[src/rtl/pwm_multi.sv]
// Multi-channel PWM with prescaled counter, optional bit-reversed compare and
// double-buffered thresholds that commit only at the counter wrap.
module pwm_multi #(
    parameter int NCH     = 2,
    parameter int WIDTH   = 6,
    parameter int PRE_W   = 4,
    parameter int REVERSE = 1
) (
    input  logic             CLK,
    input  logic             RST,
    input  logic             WE,
    input  logic [3:0]       WADDR,
    input  logic [WIDTH-1:0] WDATA,
    output logic [NCH-1:0]   PWM,
    output logic [NCH-1:0]   PENDING,
    output logic             TICK
);

    localparam logic [3:0]       ADDR_DIV  = 4'(NCH);
    localparam logic [3:0]       ADDR_CTRL = 4'(NCH + 1);
    localparam logic [WIDTH-1:0] CNT_MAX   = '1;

    logic [WIDTH-1:0] cnt;
    logic [WIDTH-1:0] cmp;
    logic [PRE_W-1:0] pre;
    logic [PRE_W-1:0] div;
    logic             en;
    logic [WIDTH-1:0] shadow [NCH];
    logic [WIDTH-1:0] active [NCH];

    logic step;
    logic boundary;
    logic wr_ch;
    logic wr_div;
    logic wr_ctrl;
    logic force_load;

    always_comb begin
        cmp = cnt;
        if (REVERSE != 0) begin
            for (int b = 0; b < WIDTH; b++) begin
                cmp[b] = cnt[WIDTH-1-b];
            end
        end
    end

    assign step       = (pre == div);
    assign boundary   = step && (cnt == CNT_MAX);
    assign wr_ch      = WE && (WADDR < ADDR_DIV);
    assign wr_div     = WE && (WADDR == ADDR_DIV);
    assign wr_ctrl    = WE && (WADDR == ADDR_CTRL);
    assign force_load = wr_ctrl && WDATA[1];

    always_ff @(posedge CLK) begin
        if (RST) begin
            cnt     <= '0;
            pre     <= '0;
            div     <= '0;
            en      <= 1'b0;
            TICK    <= 1'b0;
            PWM     <= '0;
            PENDING <= '0;
            for (int i = 0; i < NCH; i++) begin
                shadow[i] <= '0;
                active[i] <= '0;
            end
        end else begin
            // A force load restarts the period and overrides any step this cycle.
            if (force_load) begin
                cnt <= '0;
                pre <= '0;
            end else if (step) begin
                pre <= '0;
                cnt <= cnt + 1'b1;
            end else begin
                pre <= pre + 1'b1;
            end

            TICK <= boundary && !force_load;

            if (wr_div) begin
                div <= WDATA[PRE_W-1:0];
            end
            if (wr_ctrl) begin
                en <= WDATA[0];
            end

            for (int i = 0; i < NCH; i++) begin
                if (force_load || (boundary && PENDING[i])) begin
                    active[i]  <= shadow[i];
                    PENDING[i] <= 1'b0;
                end
                // A write on the commit cycle lands after the old shadow was copied.
                if (wr_ch && (WADDR == 4'(i))) begin
                    shadow[i]  <= WDATA;
                    PENDING[i] <= 1'b1;
                end
                PWM[i] <= en && (cmp < active[i]);
            end
        end
    end

endmodule

[config.mk]
export PLATFORM = asap7
export DESIGN_NAME = pwm_multi
export DESIGN_NICKNAME = d
export VERILOG_FILES = /design/src/rtl/pwm_multi.sv
export SDC_FILE = /design/constraint.sdc
export NUM_CORES = 1
export LEC_CHECK = 0
export BUFFER_PORTS_ARGS = -buffer_cell BUFx4_ASAP7_75t_R
export CORE_UTILIZATION = 50
export CORNER = TC
export CTS_CLUSTER_SIZE = 16
export DETAILED_ROUTE_END_ITERATION = 7
export PLACE_DENSITY = 0.73
export SLEW_MARGIN = 40
export SYNTH_ARGS = -nofsm -noshare
export SYNTH_HDL_FRONTEND = slang
export SYNTH_SLANG_ARGS = --single-unit
[constraint.sdc]
# times in ps, capacitances in fF
create_clock -name CLK -period 300 [get_ports CLK]
set_input_delay 15 -clock CLK [delete_from_list [all_inputs] [get_ports CLK]]
set_output_delay 15 -clock CLK [all_outputs]
set_load 2 [all_outputs]
======== Word level (Yosys, flattened, before mapping) ========
Memories as Yosys holds them, arrays and structs flattened.
Cells that the tools add are included.
word-level totals
  register bits after elaboration ......... 20
  RAM bits ................................ 24
  input port bits ......................... 13
  output and inout bits ................... 5
  memories kept ........................... 2
cells by class
  add/sub/neg operators ................... 2
  order comparisons ....................... 3
  equality and inequality tests ........... 5
  multiplexer cells ....................... 22
  bitwise logic cells ..................... 4
  reduce and logical (&&, ||, !) cells .... 20
memory list
  name    words  width  rd ports  clocked after memory_dff  wr ports  line  source
  active  2      6      2         0                         2         29    logic [WIDTH-1:0] active [NCH];
  shadow  2      6      2         0                         2         28    logic [WIDTH-1:0] shadow [NCH];
operators by type and width
  cell                                                                   count
  6-bit 2-to-1 mux                                                       4
  1-bit 2-to-1 mux                                                       18
  1-bit logical AND                                                      12
  6-bit < comparator                                                     2
  4-bit by 2-bit equality test with 1-bit output, second input constant  2
  6-bit by 1-bit adder with 6-bit output, second input constant          1
  6-bit equality test, second input constant                             1
  4-bit by 1-bit adder with 4-bit output, second input constant          1
  4-bit by 1-bit equality test with 1-bit output, second input constant  1
  4-bit equality test                                                    1
  4-bit logical NOT                                                      1
  4-bit by 2-bit < comparator with 1-bit output, second input constant   1
  1-bit OR                                                               4
  2-bit nonzero test                                                     2
  3-bit OR reduction                                                     1
  1-bit logical OR                                                       2
  2-bit OR reduction                                                     1
  1-bit logical NOT                                                      1

======== Depth between registers and ports, before layout ========
Gate-level depths: netlist (run 1).
  depth after elaboration ................. 8
  depth in mapped cells ................... 6

======== Least setup slack after synthesis (run 1) ========
No wires, ideal clock.
  kind .................................... flip-flop to flip-flop
  from .................................... register pre[0]
  to ...................................... memory active[1][4] (netlist: active[0][10])
  setup time .............................. 8.6 ps
  arrival time ............................ 269.4 ps
  required time ........................... 291.4 ps
  setup slack ............................. 22.0 ps
  stages on the path, launching flop included .. 7
  buffers on the path ..................... 1
  path through ............................ DFFHQNx1 XOR2x2 OR4x1 BUFx6f OR3x2 OAI21x1 OAI22x1
RTL lines
  item                    line  source
  start, declared         25    logic [PRE_W-1:0] pre;
  start signal, assigned  76    pre <= pre + 1'b1;
  end, declared           29

==> flow_metrics.env, run 1 <==
export IMPL_status="completed"
export IMPL_m2Wirelength_um=187
export IMPL_leakage_nw=29.28
export IMPL_fin_util_pct=61.39
export IMPL_final_cell_area_um2=33.11
export IMPL_clock_latency_ps=57
export IMPL_dp_hpwl_um=373.9
export IMPL_routed_via_count=1931
export IMPL_grt_pass1_vias=1820
export IMPL_drt_total_wl_um=493
export IMPL_finalSetupViolations=0
export IMPL_path_max_fanout=9
export IMPL_first_pass_iters=3
export IMPL_r2r_slack_ps=10
export IMPL_cp_endpoint="active[0][9]"
export IMPL_ctsHoldBuffers=12
export IMPL_dieHeight_um=9.464
export IMPL_fin_nets=246
export IMPL_io_buffers=17
export IMPL_holdWs_ps=10.90
export IMPL_grt_max_degree=16
export IMPL_clk_path_buf_depth=2
export IMPL_startpoint="pre[2]"
export IMPL_gp_congestion=0.5212
export IMPL_r2r_end="active[0][9]"
export IMPL_cts_tree="done"
export IMPL_core_um2=53.93
export IMPL_maxSlewHeadroom_pct=63.63
export IMPL_tns_ps=0
export IMPL_start_util_pct=51.66
export IMPL_htree_levels=2
export IMPL_drtIter0Drc=26
export IMPL_ys_warn_count=1
export IMPL_grt_overflow_total=0
export IMPL_synth_cell_types=28
export IMPL_rows=27
export IMPL_area_growth_syn_to_layout_pct=18.84
export IMPL_dr_wl_m4_um=31
export IMPL_cp_end_kind="register"
export IMPL_cp_depth=5
export IMPL_grt_util_m3_pct=15.69
export IMPL_ir_drop_v=0.002840
export IMPL_clock_sinks=44
export IMPL_globalRoutem4Util_pct=2.451
export IMPL_r2r_cells=5
export IMPL_crit_family="simple AND/OR/NAND/NOR gates"
export IMPL_clk_pin_slew_ps=43
export IMPL_synth_area_per_cell_um2=0.1422
export IMPL_critPathBufInv=0
export IMPL_grt_pass1_wl_um=803
export IMPL_dieArea_um2=89.57
export IMPL_critPathMaxStageDelay_ps=71
export IMPL_die_w_um=9.464
export IMPL_stdcell_count=288
export IMPL_fillers=258
export IMPL_finalHoldViolations=0
export IMPL_startpoint_type="register"
export IMPL_drc=0
export IMPL_top_usage_layer="M3"
export IMPL_worst_pin_slew_ps=116.4
export IMPL_fin_crit_ps=289.5
export IMPL_cts_resized=0
export IMPL_synth_seq_cells=44
export IMPL_io_pins=18
export IMPL_cp_arrival_ps=343
export IMPL_cp_slowest_cell="DFFHQNx1"
export IMPL_syn_instance_count=196
export IMPL_seq_area_frac_synth_pct=46.05
export IMPL_placed_cells=264
export IMPL_dr_wl_m3_um=266
export IMPL_drv_slew=0
export IMPL_finalCritPeriodShare_pct=96.51
export IMPL_cts_root_buf="BUFx2"
export IMPL_track_usage_pct=7.085
export IMPL_p_per_area_nw_per_um2=10230
export IMPL_drv_cap=0
export IMPL_drive_gt1_share_pct=33.33
export IMPL_n_antenna_cell=0
export IMPL_syn_area_um2=27.86
export IMPL_layout_commonest_cell="DFFHQNx1"
export IMPL_r2r_start="pre[2]"
export IMPL_clock_skew_ps=5.566
export IMPL_final_cell_mix="DFFHQNx1, INVx1, BUFx2, BUFx4"
export IMPL_rsz0062_at_grt="false"
export IMPL_cts_buffers=5
export IMPL_syn_nets=209
export IMPL_critPathKind="register to register"
export IMPL_use_m2_pct=14.08
export IMPL_worstPathRequired_ps=354
export IMPL_hold_class="primary input to register"
export IMPL_placed_area_um2=30.95
export IMPL_hold_depth=3
export IMPL_postCtsSetupBuffers=0
export IMPL_path_cells="XOR2x2, OR4x1, OR3x2, OAI21x1, OAI22x1"
export IMPL_wl_per_cell_um=1.712
export IMPL_vias_per_cell=6.705
export IMPL_max_freq_mhz=3454
export IMPL_drtAntennaViolNets=0
-- registers in the layout, summed over array words and instances (netlist names) --
name / cells
shadow: 12
cnt: 6
div: 4
PWM: 2
TICK: 1
en: 1
active: 12
PENDING: 2
pre: 4
-- layer usage --
layer  share of wire [%]  vias up
M7                     0        -
M6                     0        0
M5                   1.4        0
M4                   6.3       10
M3                    54       87
M2                    38     1059
M1                     -      775
-- through the flow --
stage          setup WS (ps)  total power, mW
3_5_place_dp           18.73           0.2275
2_1_floorplan          21.99           0.2173
6_report               10.47           0.3387
3_3_place_gp           25.39           0.2267
4_1_cts                12.03           0.3385
5_1_grt                2.923           0.3461
-- power breakdown --
part / switching (mW) / leakage (nW) / internal [mW]
Sequential: 0.00293 / 9.66 / 0.178
Clock: 0.0615 / 1.29 / 0.0539
Combinational: 0.0218 / 18.3 / 0.0209
Total: 0.0862 / 29.3 / 0.253
-- area by class of cell --
cell class	instances	area (um2)	share of cell area (%)
multi-input combinational	112	12.98	39.19
clock buffer	6	0.8019	2.422
sequential	44	12.83	38.75
inverter	32	1.400	4.227
timing repair buffer	38	3.339	10.08
tap	54	1.575	4.756
clock inverter	2	0.1895	0.5724
-- cells in the mapped netlist --
master | n | area, um2
AND2x2 | 4 | 0.3499
AND3x1 | 10 | 0.8748
AND4x1 | 1 | 0.1021
AND5x1 | 1 | 0.1166
AO21x1 | 6 | 0.5249
AO221x1 | 2 | 0.2916
AO22x1 | 12 | 1.575
AO33x2 | 2 | 0.2916
AOI21x1 | 1 | 0.1166
BUFx2 | 7 | 0.5103
BUFx6f | 1 | 0.1458
DFFHQNx1 | 44 | 12.83
INVx1 | 32 | 1.400
NAND2x1 | 9 | 0.7873
NAND3x1 | 3 | 0.4811
NOR2x1 | 3 | 0.2624
OA211x2 | 9 | 1.050
OA21x2 | 4 | 0.4082
OA222x2 | 2 | 0.3499
OAI21x1 | 6 | 0.6998
OAI22x1 | 12 | 1.750
OR2x2 | 3 | 0.2624
OR3x1 | 2 | 0.1750
OR3x2 | 1 | 0.1021
OR4x1 | 8 | 0.8165
OR5x1 | 4 | 0.4666
XNOR2x2 | 1 | 0.1604
XOR2x2 | 6 | 0.9623
-- how the worst min path moves through the flow --
stage | endpoint | from | slack, ps
finish | PENDING[1] | WADDR[0] | 11
global route | PENDING[1] | WADDR[0] | 7
CTS | shadow[0][6] | WDATA[0] | 0.02
detailed placement | shadow[0][5] | WDATA[5] | 50
global placement | shadow[0][5] | WDATA[5] | 50
floorplan | shadow[0][0] | WDATA[0] | 24
-- tightest hold or removal path, stage by stage --
cell	delay, ps
BUFx2	15
BUFx4	28
AO33x2	29
-- cell families (layout without fill, tap and decap cells) --
kind of cell | count (synthesis) | after routing | synth area share, %
AOI/OAI and AO/OA | 56 | 56 | 25.33
DFF | 44 | 44 | 46.05
buffers and inverters | 40 | 78 | 7.378
and+or+nand+nor | 49 | 49 | 17.22
xor gates and xnor gates | 7 | 7 | 4.029
Power figures use the tool's default switching activity.
==> run 2, diff against run 1 <==
Clock period 300 ps to 270 ps, I/O delays scaled along.
==> run 2 against run 1 <==
Sequential power is 11% higher; critical endpoint is now active[0][10]; fmax is 9.7% higher; power grew 15%; clock power increased by 19%; clock skew increased by 0.69 ps; sequential share of layout area down 1.5 points; die area did not move.
==> flow_metrics.env, run 2 (synthesized netlist as in run 1, its figures left out) <==
export IMPL_placed_area_um2=31.74
export IMPL_cp_arrival_ps=303
export IMPL_clock_sinks=44
export IMPL_switchingPower_uw=93.16
export IMPL_p_sw_share_pct=23.85
export IMPL_htree_levels=2
export IMPL_die_w_um=9.464
export IMPL_dieArea_um2=89.57
export IMPL_top_regs="active: 12 flops, shadow: 12 flops, cnt: 6 flops"
export IMPL_grt_pass1_vias=1835
export IMPL_fin_nets=259
export IMPL_fin_crit_ps=263.8
export IMPL_clk_pin_slew_ps=43
export IMPL_dieHeight_um=9.464
export IMPL_final_cell_mix="DFFHQNx1, INVx1, BUFx2, BUFx3, BUFx4"
export IMPL_holdWs_ps=4.497
export IMPL_track_usage_pct=7.465
export IMPL_grt_overflow_total=0
export IMPL_wl_per_cell_um=1.748
export IMPL_worstPathRequired_ps=309
export IMPL_fillers=249
export IMPL_status="completed"
export IMPL_whs_endpoint="shadow[0][7]"
export IMPL_vias_per_cell=6.748
export IMPL_p_int_uw=297.5
export IMPL_drive_gt1_share_pct=37.25
export IMPL_p_clk_share_pct=35.1
export IMPL_cts_root_buf="BUFx2"
export IMPL_drt_total_wl_um=526
export IMPL_comb_power_share_pct=13.5
export IMPL_worstHoldStart="WDATA[1]"
export IMPL_drtIter0Drc=30
export IMPL_area_growth_syn_to_layout_pct=23.60
export IMPL_clock_skew_ps=6.257
export IMPL_n_antenna_cell=0
export IMPL_finalHoldViolations=0
export IMPL_cts_buffers=5
export IMPL_cts_tree="done"
export IMPL_clk_path_buf_depth=2
export IMPL_hold_depth=3
export IMPL_p_per_area_nw_per_um2=11340
export IMPL_fin_util_pct=63.86
export IMPL_dp_hpwl_um=384.2
export IMPL_tns_ps=0
export IMPL_critPathKind="register to register"
export IMPL_startpoint_type="register"
export IMPL_drc=0
export IMPL_rsz0062_at_grt="false"
export IMPL_finalSetupViolations=0
export IMPL_grt_pass1_wl_um=841
export IMPL_gp_congestion=0.5438
export IMPL_first_pass_iters=4
export IMPL_start_util_pct=51.66
export IMPL_max_freq_mhz=3790
export IMPL_r2r_cells=5
export IMPL_cp_end_kind="register"
export IMPL_drv_cap=0
export IMPL_finalCritPeriodShare_pct=97.71
export IMPL_rows=27
export IMPL_leakage_nw=32.09
export IMPL_drtAntennaViolNets=0
export IMPL_p_seq_share_pct=51.4
export IMPL_grt_max_degree=15
export IMPL_layout_commonest_cell="DFFHQNx1"
export IMPL_r2r_start="div[0]"
export IMPL_maxSlewHeadroom_pct=77.17
export IMPL_final_cell_area_um2=34.44
export IMPL_routed_via_count=2031
export IMPL_register_area_um2=12.83
export IMPL_core_um2=53.93
export IMPL_io_buffers=17
export IMPL_io_pins=18
export IMPL_hold_class="primary input to register"
export IMPL_path_max_fanout=6
export IMPL_r2r_slack_ps=6
export IMPL_ir_drop_v=0.003953
export IMPL_worst_pin_slew_ps=73.06
export IMPL_drv_slew=0
export IMPL_r2r_end="active[0][10]"
export IMPL_multi_input_area_um2=12.99
export IMPL_clock_latency_ps=56
## run 2: worst max path at each step
stage | startpoint | slack [ps] | endpoint
2_1_floorplan | pre[0] | -2 | active[0][10]
3_3_place_gp | div[3] | 2 | active[0][11]
3_5_place_dp | div[2] | -4 | active[0][10]
4_1_cts | div[0] | 0.02 | active[0][2]
5_1_grt | div[0] | 0.1 | active[0][3]
6_report | div[0] | 6 | active[0][10]
## run 2: cell type report
type	count	share of cell area [%]
Clock buffer	7	2.921
Timing Repair Buffer	51	13.25
Sequential cell	44	37.26
Tap cell	54	4.572
Multi-Input combinational cell	112	37.72
Inverter	32	4.064
Clock inverter	1	0.2117
## run 2: what timing repair did
action,CTS,global route
resized for setup,1,0
endpoints found under the hold margin,19,1
setup buffers,3,3
pin swaps,2,8
setup endpoints to repair,12,13
cloned,0,0
hold buffers,13,1
## run 2: metal layers
layer  up-vias  GRT usage, %  wire, um
M3         108         16.16       277
M4          12         2.590        33
M6           0             0         0
M5           0         1.982         8
M2        1110         15.30       206
M7           -             0         0
M1         801             -         -
## run 2: power groups by stage
| stage | Clock, mW | Combinational (mW) | Sequential, mW |
|---|---|---|---|
| 5_1_grt | 0.142 | 0.0549 | 0.201 |
| 4_1_cts | 0.137 | 0.0501 | 0.201 |
| 6_report | 0.137 | 0.0529 | 0.201 |
| 3_3_place_gp | 0 | 0.0428 | 0.210 |
| 3_5_place_dp | 0 | 0.0440 | 0.210 |
| 2_1_floorplan | 0 | 0.0295 | 0.212 |
## run 2: per-stage QoR
step                power (mW)  cells  setup slack (ps)
floorplan               0.2413    196            -2.227
global placement        0.2524    273             2.305
detailed placement      0.2538    273            -3.941
CTS                     0.3876    297           0.02184
global route            0.3981    301            0.1389
finish                  0.3907    301             6.175
## run 2: critical path, stage by stage (launching register included)
cell	delay (ps)
DFFHQNx1	64
XOR2x2	32
OR4x2	53
OR5x1	49
OA21x2	30
OAI22x1	18
==> run 3, diff against run 2 <==
Settings changed: HOLD_SLACK_MARGIN set to 5.0, PLACE_DENSITY 0.73 to 0.76.
Clock period 270 ps to 240 ps, I/O delays scaled along.
==> run 3 against run 2 <==
The run now ends with negative setup slack unresolved; clock-buffer cell count down 1; fmax rose by 1.7%; flip-flop and latch count unchanged; critical endpoint is now active[0][6]; largest power group unchanged.
==> flow_metrics.env, run 3 (synthesized netlist as in run 1, its figures left out) <==
export IMPL_fin_nets=264
export IMPL_drt_total_wl_um=484
export IMPL_critPathMaxStageDelay_ps=64
export IMPL_drv_cap=0
export IMPL_fillers=269
export IMPL_grt_pass1_wl_um=816
export IMPL_dieHeight_um=9.464
export IMPL_cp_end_kind="register"
export IMPL_area_growth_syn_to_layout_pct=25.43
export IMPL_drive_gt1_share_pct=39.29
export IMPL_drtAntennaViolNets=0
export IMPL_worstHoldStart="WADDR[0]"
export IMPL_cts_tree="done"
export IMPL_clk_pin_slew_ps=43
export IMPL_drtIter0Drc=48
export IMPL_worst_slack_ps=-19.29
export IMPL_status="finished with violations"
export IMPL_path_cells="XOR2x2, OR4x2, OR5x1, OA21x2, OAI22x1"
export IMPL_drv_slew=0
export IMPL_cts_buffers=5
export IMPL_finalCritPeriodShare_pct=108.0
export IMPL_hold_depth=3
export IMPL_critPathBufInv=0
export IMPL_placed_cells=277
export IMPL_top_regs="active: 12 flops, shadow: 12 flops, cnt: 6 flops"
export IMPL_crit_family="simple AND/OR/NAND/NOR gates"
export IMPL_grt_max_degree=16
export IMPL_fin_util_pct=64.80
export IMPL_finalSetupViolations=20
export IMPL_wl_per_cell_um=1.582
export IMPL_gp_congestion=0.5168
export IMPL_r2r_cells=5
export IMPL_rows=27
export IMPL_p_total_uw=433.9
export IMPL_cts_root_buf="BUFx2"
export IMPL_r2r_start="div[2]"
export IMPL_critPathKind="register to register"
export IMPL_die_w_um=9.464
export IMPL_maxSlewHeadroom_pct=75.85
export IMPL_layout_commonest_cell="DFFHQNx1"
export IMPL_track_usage_pct=7.111
export IMPL_start_util_pct=51.66
export IMPL_stdcell_count=306
export IMPL_multi_input_area_um2=13.05
export IMPL_drc=0
export IMPL_cp_arrival_ps=300
export IMPL_cp_slowest_cell="DFFHQNx1"
export IMPL_io_buffers=17
export IMPL_core_um2=53.93
export IMPL_holdWs_ps=7.340
export IMPL_leakage_nw=32.93
export IMPL_final_cell_mix="DFFHQNx1, INVx1, BUFx2, BUFx3, BUFx4"
export IMPL_htree_levels=2
export IMPL_worstPathRequired_ps=281
export IMPL_clk_path_buf_depth=2
export IMPL_hold_class="primary input to register"
export IMPL_vias_per_cell=6.458
export IMPL_finalHoldViolations=0
export IMPL_register_area_um2=12.83
export IMPL_r2r_slack_ps=-19
export IMPL_p_per_area_nw_per_um2=12410
export IMPL_whs_endpoint="PENDING[1]"
export IMPL_path_max_fanout=8
export IMPL_ir_drop_v=0.003805
export IMPL_first_pass_iters=3
export IMPL_io_pins=18
export IMPL_rsz0062_at_grt="true"
export IMPL_r2r_end="active[0][6]"
export IMPL_n_antenna_cell=0
export IMPL_dp_hpwl_um=348.5
export IMPL_violations="negative setup slack"
export IMPL_clock_latency_ps=58
export IMPL_max_freq_mhz=3857
export IMPL_startpoint_type="register"
export IMPL_clock_skew_ps=6.614
export IMPL_routed_via_count=1976
export IMPL_fin_crit_ps=259.3
export IMPL_clock_sinks=44
export IMPL_grt_pass1_vias=1947
export IMPL_dieArea_um2=89.57
export IMPL_worst_pin_slew_ps=77.27
export IMPL_grt_overflow_total=0
run 3: cell count changes in the layout (fill, tap and decap cells not counted):
cell     previous run  this run
BUFx6f              1         3
INVx2               0         1
INVx6               0         1
NAND2x1             9         8
BUFx10              1         0
INVx1              32        31
BUFx3              19        20
BUFx2              19        21
NAND2x2             0         1
run 3: tightest hold or removal path: stages:
cell and delay [ps]:
BUFx2 15, BUFx4 28, AO33x2 28
run 3: metrics by stage:
stage,cell area [um2],setup TNS (ps),setup WS [ps]
floorplan,27.88,-468.1,-32.19
global placement,32.15,-312.0,-23.90
detailed placement,32.15,-391.1,-29.18
CTS,34.76,-301.9,-19.50
global route,34.95,-416.6,-25.42
finish,34.95,-304.2,-19.29
run 3: how the worst max path moves through the flow:
| stage | from | endpoint | slack, ps | cells past startpoint |
|---|---|---|---|---|
| final | div[2] | active[0][6] | -19 | 5 |
| after global routing | div[2] | active[0][1] | -25 | 5 |
| after CTS | div[0] | active[0][9] | -20 | 5 |
| after detailed placement | div[2] | active[0][8] | -29 | 5 |
| after global placement | pre[2] | active[0][6] | -24 | 5 |
| after floorplan | pre[0] | active[0][10] | -32 | 6 |
run 3: per-layer routing:
layer,vias up,wire length [um],GRT usage [%]
M1,811,-,-
M2,1074,187,14.51
M3,81,251,15.41
M4,10,36,2.636
M5,0,9,1.788
M6,0,0,0
M7,-,0,0
run 3: cell type report:
cell class	instances	area share [%]
sequential	44	36.71
clock inverter	2	0.5423
multi-input combinational	112	37.34
timing repair buffer	56	14.56
clock buffer	6	2.295
tap	54	4.506
inverter	32	4.047
run 3: report_power, final:
group,switching (mW),leakage (nW),internal [mW]
registers,0.00320,9.66,0.222
logic,0.0302,22.0,0.0333
clock network,0.0776,1.29,0.0674
run 3: timing repair:
| item | CTS | global route |
|---|---|---|
| gates resized for setup | 2 | 2 |
| endpoints found under the setup margin | 19 | 21 |
| setup buffers | 5 | 0 |
| endpoints found under the hold margin | 21 | 1 |
| pin swaps | 15 | 2 |
| hold buffers | 15 | 1 |
